===== config.mk =====
export PLATFORM = asap7
export DESIGN_NAME = uart_matrix_sender
export DESIGN_NICKNAME = d
export VERILOG_FILES = /design/src/rtl/uart_matrix_sender_pkg.sv /design/src/rtl/uart_matrix_sender_bin2bcd8.sv /design/src/rtl/uart_matrix_sender.sv
export SDC_FILE = /design/constraint.sdc
export NUM_CORES = 1
export LEC_CHECK = 0
export ABC_AREA = 1
export BUFFER_PORTS_ARGS = -buffer_cell BUFx2_ASAP7_75t_R
export CELL_PAD_IN_SITES_DETAIL_PLACEMENT = 1
export CELL_PAD_IN_SITES_GLOBAL_PLACEMENT = 1
export CORE_MARGIN = 1
export CORE_UTILIZATION = 30
export CORNER = WC
export DETAILED_ROUTE_END_ITERATION = 8
export GPL_TIMING_DRIVEN = 0
export PLACE_DENSITY_LB_ADDON = 0.1
export SLEW_MARGIN = 15
export SYNTH_ARGS = -nofsm -noshare
export SYNTH_HDL_FRONTEND = slang
export SYNTH_SLANG_ARGS = --single-unit

===== constraint.sdc =====
# times in ps, capacitances in fF
create_clock -name clk -period 1810 [get_ports clk]
set_input_delay 181 -clock clk [delete_from_list [all_inputs] [get_ports clk]]
set_output_delay 181 -clock clk [all_outputs]
set_load 10 [all_outputs]

===== src/rtl/uart_matrix_sender_pkg.sv =====
// Shared constants, state encoding and small helpers for the matrix text sender.
// Dimension legality here matches the rules the command parser applies.
package uart_matrix_sender_pkg;

  localparam int DEF_MAX_DIM = 5;
  localparam int DEF_ADDR_W  = 5;

  localparam logic [7:0] ASC_CR = 8'h0D;
  localparam logic [7:0] ASC_LF = 8'h0A;
  localparam logic [7:0] ASC_SP = 8'h20;
  localparam logic [7:0] ASC_0  = 8'h30;
  localparam logic [7:0] ASC_A  = 8'h41;
  localparam logic [7:0] ASC_M  = 8'h4D;
  localparam logic [7:0] ASC_X  = 8'h78;

  typedef enum logic [2:0] {
    S_IDLE,
    S_HDR,
    S_FETCH,
    S_WAIT_RD,
    S_DIGITS,
    S_SEP,
    S_DONE
  } state_t;

  function automatic logic [7:0] hex_ascii(input logic [3:0] v);
    return (v < 4'd10) ? (ASC_0 + {4'd0, v}) : (ASC_A + {4'd0, v} - 8'd10);
  endfunction

  function automatic logic dim_legal(input logic [2:0] d, input int max_dim);
    return (d != 3'd0) && (int'(d) <= max_dim);
  endfunction

endpackage


===== src/rtl/uart_matrix_sender_bin2bcd8.sv =====
// Combinational 8-bit binary to hundreds/tens/ones split by compare-subtract.
module bin2bcd8 (
  input  logic [7:0] value,
  output logic [3:0] hundreds,
  output logic [3:0] tens,
  output logic [3:0] ones
);

  logic [7:0] rem;

  always_comb begin
    rem      = value;
    hundreds = 4'd0;
    tens     = 4'd0;
    if (rem >= 8'd200) begin
      hundreds = 4'd2;
      rem      = rem - 8'd200;
    end else if (rem >= 8'd100) begin
      hundreds = 4'd1;
      rem      = rem - 8'd100;
    end
    for (int i = 0; i < 9; i++) begin
      if (rem >= 8'd10) begin
        rem  = rem - 8'd10;
        tens = tens + 4'd1;
      end
    end
    ones = rem[3:0];
  end

endmodule


===== src/rtl/uart_matrix_sender.sv =====
// Streams one stored matrix as ASCII text: "M<id> <m>x<n>\r\n" then rows of decimal elements.
//
//  state     | meaning
//  S_IDLE    | waiting for start; illegal dims raise a one-cycle error
//  S_HDR     | sending the 8 header bytes
//  S_FETCH   | one-cycle read strobe for element (row, col)
//  S_WAIT_RD | waiting for rd_valid, latches element
//  S_DIGITS  | sending element digits, most significant first
//  S_SEP     | sending ' ' between columns or CR LF at row end
//  S_DONE    | waiting for the last byte to drain, then pulses done
module uart_matrix_sender
  import uart_matrix_sender_pkg::*;
#(
  parameter int MAX_DIM = DEF_MAX_DIM,
  parameter int ADDR_W  = DEF_ADDR_W
) (
  input  logic              clk,
  input  logic              rst_n,
  input  logic              start,
  input  logic [3:0]        matrix_id,
  input  logic [2:0]        dim_m,
  input  logic [2:0]        dim_n,
  output logic              rd_en,
  output logic [ADDR_W-1:0] rd_addr,
  input  logic [7:0]        rd_data,
  input  logic              rd_valid,
  output logic [7:0]        tx_data,
  output logic              tx_start,
  input  logic              tx_busy,
  output logic              busy,
  output logic              done,
  output logic              error
);

  state_t      state_q, state_d;
  logic [3:0]  id_q;
  logic [2:0]  m_q, n_q, row_q, col_q, hdr_idx_q;
  logic [1:0]  dig_left_q, ndig;
  logic [7:0]  value_q, bcd_in, byte_val;
  logic        lf_phase_q, guard_q, error_q;
  logic [3:0]  hundreds, tens, ones, dig;
  logic        start_ok, can_send, last_col, last_row, byte_req;

  // During WAIT_RD the splitter sees the incoming element so the digit count is ready on latch.
  assign bcd_in = (state_q == S_WAIT_RD) ? rd_data : value_q;

  bin2bcd8 u_bcd (
    .value    (bcd_in),
    .hundreds (hundreds),
    .tens     (tens),
    .ones     (ones)
  );

  assign ndig     = (hundreds != 4'd0) ? 2'd2 : ((tens != 4'd0) ? 2'd1 : 2'd0);
  assign dig      = (dig_left_q == 2'd2) ? hundreds : ((dig_left_q == 2'd1) ? tens : ones);
  assign start_ok = dim_legal(dim_m, MAX_DIM) && dim_legal(dim_n, MAX_DIM);
  // guard_q keeps one idle cycle after each launch so uart_tx can raise tx_busy.
  assign can_send = !tx_busy && !guard_q;
  assign last_col = (col_q == n_q - 3'd1);
  assign last_row = (row_q == m_q - 3'd1);
  assign rd_addr  = ADDR_W'(row_q) * ADDR_W'(n_q) + ADDR_W'(col_q);
  assign tx_start = byte_req && can_send;
  assign tx_data  = tx_start ? byte_val : 8'h00;
  assign busy     = (state_q != S_IDLE);
  assign error    = error_q;

  always_ff @(posedge clk or negedge rst_n) begin
    if (!rst_n) state_q <= S_IDLE;
    else        state_q <= state_d;
  end

  always_comb begin
    state_d  = state_q;
    byte_req = 1'b0;
    byte_val = 8'h00;
    rd_en    = 1'b0;
    done     = 1'b0;
    case (state_q)
      S_IDLE: if (start && start_ok) state_d = S_HDR;
      S_HDR: begin
        byte_req = 1'b1;
        case (hdr_idx_q)
          3'd0:    byte_val = ASC_M;
          3'd1:    byte_val = hex_ascii(id_q);
          3'd2:    byte_val = ASC_SP;
          3'd3:    byte_val = ASC_0 + {5'd0, m_q};
          3'd4:    byte_val = ASC_X;
          3'd5:    byte_val = ASC_0 + {5'd0, n_q};
          3'd6:    byte_val = ASC_CR;
          default: byte_val = ASC_LF;
        endcase
        if (can_send && hdr_idx_q == 3'd7) state_d = S_FETCH;
      end
      S_FETCH: begin
        rd_en   = 1'b1;
        state_d = S_WAIT_RD;
      end
      S_WAIT_RD: if (rd_valid) state_d = S_DIGITS;
      S_DIGITS: begin
        byte_req = 1'b1;
        byte_val = ASC_0 + {4'd0, dig};
        if (can_send && dig_left_q == 2'd0) state_d = S_SEP;
      end
      S_SEP: begin
        byte_req = 1'b1;
        if (!last_col) begin
          byte_val = ASC_SP;
          if (can_send) state_d = S_FETCH;
        end else begin
          byte_val = lf_phase_q ? ASC_LF : ASC_CR;
          if (can_send && lf_phase_q) state_d = last_row ? S_DONE : S_FETCH;
        end
      end
      S_DONE: begin
        if (can_send) begin
          done    = 1'b1;
          state_d = S_IDLE;
        end
      end
      default: state_d = S_IDLE;
    endcase
  end

  always_ff @(posedge clk or negedge rst_n) begin
    if (!rst_n) begin
      id_q       <= 4'd0;
      m_q        <= 3'd0;
      n_q        <= 3'd0;
      row_q      <= 3'd0;
      col_q      <= 3'd0;
      hdr_idx_q  <= 3'd0;
      dig_left_q <= 2'd0;
      value_q    <= 8'd0;
      lf_phase_q <= 1'b0;
      guard_q    <= 1'b0;
      error_q    <= 1'b0;
    end else begin
      guard_q <= tx_start;
      error_q <= 1'b0;
      case (state_q)
        S_IDLE: begin
          if (start) begin
            if (start_ok) begin
              id_q       <= matrix_id;
              m_q        <= dim_m;
              n_q        <= dim_n;
              row_q      <= 3'd0;
              col_q      <= 3'd0;
              hdr_idx_q  <= 3'd0;
              lf_phase_q <= 1'b0;
            end else begin
              error_q <= 1'b1;
            end
          end
        end
        S_HDR: if (tx_start) hdr_idx_q <= hdr_idx_q + 3'd1;
        S_WAIT_RD: begin
          if (rd_valid) begin
            value_q    <= rd_data;
            dig_left_q <= ndig;
          end
        end
        S_DIGITS: if (tx_start) dig_left_q <= dig_left_q - 2'd1;
        S_SEP: begin
          if (tx_start) begin
            if (!last_col) begin
              col_q <= col_q + 3'd1;
            end else if (!lf_phase_q) begin
              lf_phase_q <= 1'b1;
            end else begin
              lf_phase_q <= 1'b0;
              col_q      <= 3'd0;
              row_q      <= row_q + 3'd1;
            end
          end
        end
        default: ;
      endcase
    end
  end

endmodule


==> out/results.tsv, run 1 <==
stage	metric	value	unit
synthesis	post-synthesis simple-gate area fraction	0.3349	
clock_network	CTS root buf	BUFx4	
layout	share of layout cells above drive strength 1	0.3159	
synthesis	post-synth top area cell	DFFASRHQNx1	
critical_path	slowest CP cell	DFFASRHQNx1	
critical_path	CP arrival	1544	ps
place	Final HPWL DP	1237	microns
place	placed insts	779	
route	routed len/inst	1.824	microns
clock_network	number of CTS-inserted buffers	5	
timing	Final Cycle Share	0.9531	
place	GPL Wtd Cong	0.5463	
timing	Hold Slack	94.31	ps
run	max cap viols	0	
critical_path	delay-heaviest family, CP	compound AO/OA/AOI/OAI gates	
synthesis	library cells used by synthesis	39	
synthesis	post-synth top area share	0.1926	
floorplan	Core ar.	224.5	sq um
global_route	vias in the first global route	5078	
layout	Antenna Cells	0	
clock_network	CTS max path bufs	2	
critical_path	R2R Path End	row_q[1]	
global_route	first-pass GRT wire length	2442	microns
timing	endpoints failing setup	0	
timing	fmax	0.5797	GHz
layout	Area Growth Syn to Fin	16.49	%
synthesis	cell count after synthesis	596	
layout	filler cell count	1416	
timing	TNS Setup	0	ps
global_route	All-Layer GR Usage	0.06268	
route	Antenna Nets Post-Route	0	
timing	Fin. Hold Viols	0	
critical_path	R2R cell count	13	
critical_path	cell mode on critical path	OAI21x1	
timing	PnR worst setup slack	84.94	ps
floorplan	chip height	17.15	microns
status	status	finished clean	
critical_path	CP endpoint kind	output pin	
critical_path	CP Launch Type	register	
place	Port-buffer cells	39	
clock_network	worst skew pair latency	82	ps
clock_network	CTS H-tree lvls	2	
synthesis	yosys warns	1	
timing	fin crit period	1725	ps
synthesis	Synth area leaders	DFFASRHQNx1, OAI21x1, NOR2x1	
floorplan	IO Pins	41	
route	total number of vias	5029	
layout	multi-input logic area	49.25	sq um
clock_network	Sink Count	35	
synthesis	post-synthesis compound-gate area fraction	0.2976	
timing	relative slew slack	0.6170	
global_route	largest net degree at the start of global routing	36	
global_route	total gr overflow	0	
floorplan	Starting Density	0.3068	
clock_network	Post-CTS Hold Buffers	0	
route	# DRC	0	
critical_path	WP data required	1629	ps
route	final WL	1488	microns
critical_path	Buf/Inv on CP	9	
clock_network	clk slew on worst S/H paths	35	ps
floorplan	Horiz. Die Dim	17.15	microns
timing	max-slew violation count	0	
route	DRT iter0 DRCs	73	
route	Detailed Routing Iterations Pass 1	3	
critical_path	WS Path Type	register to output pin	
layout	fin nets	731	
synthesis	largest family of logic cells by synthesized area	simple AND/OR/NAND/NOR gates	
synthesis	syn_area_per_cell	0.1156	sq um
synthesis	Syn Std Cell Area	68.88	sq um
floorplan	FP Rows	55	
clock_network	CTS tree	built	
critical_path	CP max stage delay	99	ps
critical_path	CP max FO	8	
critical_path	Reg2Reg Setup Slack	1170	ps
layout	final non-filler cell total	816	
synthesis	xor/xnor share of the synthesized area	0.07007	
critical_path	Worst Setup SP	state_q[2]	
floorplan	die area	294.2	sq um
synthesis	post-synthesis adder-cell area fraction	0.008891	
synthesis	sequential area share after synthesis	0.1926	
place	pre-CTS setup slack	45.26	ps
timing	Slew @ Worst Pin	122.5	ps
synthesis	Synth Register Bits	35	
timing	worst-case clock skew	4.965	ps
worst_hold_path	Hold/Removal Path Class	input pin to async pin	
layout	Reg area	13.27	sq um
critical_path	Crit Reg-Reg Startpoint	state_q[2]	
route	vias per cell	6.163	
layout make-up:
type                    count  share of cell area
repair buffers             68             0.06869
well taps                 110             0.03998
inverters                 100             0.05924
tie cells                  36             0.01963
plain buffers              19             0.02253
clock buffers               8             0.01072
multi-input cells         440              0.6138
flip-flops and latches     35              0.1654
logic make-up after synthesis:
kind of cell,count (synthesis)
AND/OR/NAND/NOR,223
flip-flops,35
buffers and inverters,119
XOR/XNOR,30
AO/OA/AOI/OAI,184
adder cells (fa/ha/maj),3
other,2
sequential cells by signal (all words and copies together), names as in the netlist:
register	count
n_q	3
dig_left_q	2
value_q	8
hdr_idx_q	3
id_q	4
guard_q	1
state_q	3
error	1
row_q	3
col_q	3
lf_phase_q	1
m_q	3
worst max path at each step:
stage	end	slack, ps	depth (start not counted)
after detailed placement	tx_data[1]	45	39
after global routing	tx_data[1]	-2	41
after CTS	tx_data[1]	2	40
after global placement	tx_data[1]	58	39
final	tx_data[1]	85	40
after floorplan	tx_data[1]	213	37
timing repair:
action	CTS	global route
setup endpoints to repair	3	4
setup buffers	5	22
resized for setup	2	7
pin swaps	5	14
synthesized netlist by cell type (all sizes together):
cell type and count:
NOR3 3, AO32 2, OA22 1, OA211 5
NOR2 72, AND2 19, NAND2 80, AO21 42
OR3 12, XNOR2 8, AND3 16, TIELO 1
DFFASRHQN 35, AO22 1, FA 3, XOR2 22
AOI22 2, INV 100, AOI21 47, NAND3 18
OA21 23, BUF 19, OAI21 52, OAI22 1
AOI211 8, AND4 2, OR4 1, TIEHI 1
layout by cell type, fill, tap and decap left out, types with 19 or more instances in the layout:
master	instances
NAND2x2	19
TIEHIx1	35
AO21x1	42
DFFASRHQNx1	35
NAND2x1	61
BUFx2	76
NOR2x1	66
OAI21x1	52
INVx1	79
AOI21x1	47
XOR2x2	21
OA21x2	23
stage by stage:
step | instance area, sq um | utilization
6_report | 80.23 | 0.3573
5_1_grt | 80.23 | 0.3573
4_1_cts | 77.81 | 0.3466
3_5_place_dp | 76.41 | 0.3403
3_3_place_gp | 76.41 | 0.3403
2_1_floorplan | 70.36 | -
per-layer routing:
| layer | global-route usage | wire [microns] | share of wire | vias up |
|---|---|---|---|---|
| M1 | - | - | - | 2096 |
| M2 | 0.1445 | 651 | 0.44 | 2791 |
| M3 | 0.1296 | 750 | 0.50 | 112 |
| M4 | 0.01364 | 51 | 0.034 | 30 |
| M5 | 0.01560 | 35 | 0.024 | 0 |
| M6 | 0 | 0 | 0 | 0 |
| M7 | 0 | 0 | 0 | - |
Power of run 1 is left out: the tool's default activity adds up to more than one toggle a clock period on the data nets, which glitch-free logic cannot reach.
==> run 2, diff against run 1 <==
==> constraint.sdc (replaced) <==
# times in ps, capacitances in fF
create_clock -name clk -period 1810 [get_ports clk]
set_input_delay 90.5 -clock clk [delete_from_list [all_inputs] [get_ports clk]]
set_output_delay 90.5 -clock clk [all_outputs]
set_load 10 [all_outputs]
==> run 2 against run 1 <==
  * Flip-flop and latch count stayed put
  * Clock-buffer cell count stayed put
  * Cell area shrank 3.1%
  * Sequential share of layout area grew 0.52 points
  * Maximum frequency rose by 1.0%
  * Critical path depth unchanged
  * Core utilization shrank 1.1 points
  * Clock skew about the same
  * Non-clock buffer count shrank 26
  * Global-route usage about the same
  * Routed wire length is 1.5% lower
  * Cell count decreased by 3.2%
==> out/results.tsv, run 2 (same netlist as run 1, synthesis figures left out) <==
stage	metric	value	unit	change
place	placed insts	779		unchanged
timing	Fin. Hold Viols	0		unchanged
clock_network	CTS tree	built		unchanged
route	Antenna Nets Post-Route	0		unchanged
timing	max-slew violation count	0		unchanged
timing	relative slew slack	0.6113		was 0.6170
clock_network	worst skew pair latency	82	ps	about the same
timing	fin crit period	1708	ps	was 1725 ps
floorplan	Core ar.	224.5	sq um	unchanged
layout	Area Growth Syn to Fin	12.93	%	was 16.49%
run	max cap viols	0		unchanged
layout	most common cell after layout, fill and taps aside	INVx1		unchanged
floorplan	chip height	17.15	microns	unchanged
layout	Top reg by flops	value_q		unchanged
worst_hold_path	Hold/Removal Path Class	input pin to async pin		unchanged
critical_path	delay-heaviest family, CP	compound AO/OA/AOI/OAI gates		unchanged
global_route	GR peak layer	M2		unchanged
critical_path	CP arrival	1617	ps	was 1544 ps
layout	Largest regs	value_q: 8 flops, id_q: 4 flops		unchanged
timing	Hold Slack	26.85	ps	was 94.31 ps
global_route	GR Util M3	0.1286		was 0.1296
critical_path	CP max stage delay	99	ps	about the same
route	final WL	1465	microns	was 1488 microns
layout	post-layout util	0.3464		was 0.3573
place	Final HPWL DP	1237	microns	unchanged
layout	most frequent cells in the layout	INVx1, NOR2x1, NAND2x1, BUFx2, OAI21x1		was INVx1, BUFx2, NOR2x1, NAND2x1, OAI21x1
layout	final non-filler cell total	790		was 816
route	Detailed Routing Iterations Pass 1	3		unchanged
clock_network	Sink Count	35		unchanged
timing	worst-case clock skew	4.995	ps	was 4.965 ps
layout	max reg flops	8		unchanged
route	DRT iter0 DRCs	81		was 73
clock_network	postcts setup bufs	0		was 5
floorplan	IO Pins	41		unchanged
route	# DRC	0		unchanged
critical_path	CP endpoint kind	output pin		unchanged
clock_network	CTS max path bufs	2		unchanged
critical_path	WS Path Type	register to output pin		unchanged
timing	endpoints failing setup	0		unchanged
timing	Final Cycle Share	0.9435		was 0.9531
clock_network	number of CTS-inserted buffers	5		unchanged
route	routed len/inst	1.854	microns	was 1.824 microns
layout	Antenna Cells	0		unchanged
global_route	vias in the first global route	5047		was 5078
clock_network	clk slew on worst S/H paths	35	ps	about the same
critical_path	WP data required	1720	ps	was 1629 ps
critical_path	CP Launch Type	register		unchanged
timing	RSZ-0062 raised after global routing	no		
floorplan	Starting Density	0.3068		unchanged
floorplan	Horiz. Die Dim	17.15	microns	unchanged
route	vias per cell	6.242		was 6.163
critical_path	R2R cell count	14		was 13
status	status	finished clean		unchanged
critical_path	slowest CP cell	DFFASRHQNx1		unchanged
global_route	grt M2 use	0.1440		was 0.1445
global_route	first-pass GRT wire length	2428	microns	was 2442 microns
timing	TNS Setup	0	ps	unchanged
clock_network	CTS H-tree lvls	2		unchanged
floorplan	FP Rows	55		unchanged
global_route	global routing usage on M4	0.01364		unchanged
layout	fin nets	705		was 731
critical_path	Reg2Reg Setup Slack	1171	ps	was 1170 ps
critical_path	Buf/Inv on CP	8		was 9
clock_network	CTS root buf	BUFx4		unchanged
place	GPL Wtd Cong	0.5463		unchanged
critical_path	R2R Path End	row_q[1]		unchanged
place	Port-buffer cells	39		unchanged
critical_path	Crit Reg-Reg Startpoint	n_q[1]		was state_q[2]
timing	Slew @ Worst Pin	124.4	ps	was 122.5 ps
floorplan	die area	294.2	sq um	unchanged
timing	fmax	0.5856	GHz	was 0.5797 GHz
global_route	All-Layer GR Usage	0.06235		was 0.06268
global_route	total gr overflow	0		unchanged
route	total number of vias	4931		was 5029
layout	share of layout cells above drive strength 1	0.2838		was 0.3159
critical_path	CP max FO	10		was 8
global_route	largest net degree at the start of global routing	36		unchanged
critical_path	cell mode on critical path	OAI21x1		unchanged
==> run 2: cell types whose count changed in the layout (fill, tap and decap cells not counted), sizes merged <==
cell	change
BUF	-26
==> run 2: worst max path at each step <==
stage / startpoint / to / slack [ps] / cells after the start
after detailed placement: state_q[1] / tx_data[1] / 173 / 40
after global placement: state_q[1] / tx_data[1] / 185 / 40
after global routing: state_q[1] / tx_data[1] / 10 / 41
after floorplan: state_q[1] / tx_data[1] / 318 / 39
after CTS: state_q[1] / tx_data[1] / 71 / 40
final: state_q[1] / tx_data[1] / 102 / 40
==> run 2: metrics by stage <==
| stage | area, sq um | setup slack, ps |
|---|---|---|
| after detailed placement | 76.41 | 172.8 |
| after global routing | 77.78 | 9.847 |
| after global placement | 76.41 | 184.6 |
| after CTS | 77.27 | 70.62 |
| final | 77.78 | 102.2 |
| after floorplan | 70.36 | 317.7 |
==> run 2: repair_timing <==
action | in CTS | in global routing
endpoints found under the setup margin | 0 | 1
hold endpoints to repair | 0 | 6
gates resized for setup | 0 | 2
hold buffers | 0 | 1
==> run 2: worst reg2reg max path, delay by kind of cell (launching register included) <==
kind            cells  stage delay, ps
compound gates      3             111
buf+inv             4             141
xor+xnor            1              65
flops               1              88
simple gates        6             234
==> run 2: area by class of cell <==
cell class / count / area (sq um)
clock buffer: 8 / 0.8602
timing repair buffer: 42 / 3.339
sequential: 35 / 13.27
buffer: 19 / 1.793
fill: 1387 / 146.7
tap: 110 / 3.208
tie: 36 / 1.575
multi-input combinational: 440 / 49.00
inverter: 100 / 4.739
==> run 2: layer usage <==
metal	wire [microns]	up-vias	share of wire
M3	732	101	0.50
M1	-	2045	-
M7	0	-	0
M5	35	0	0.024
M2	645	2755	0.44
M4	52	30	0.035
M6	0	0	0
Power of run 2 is left out for the same reason.
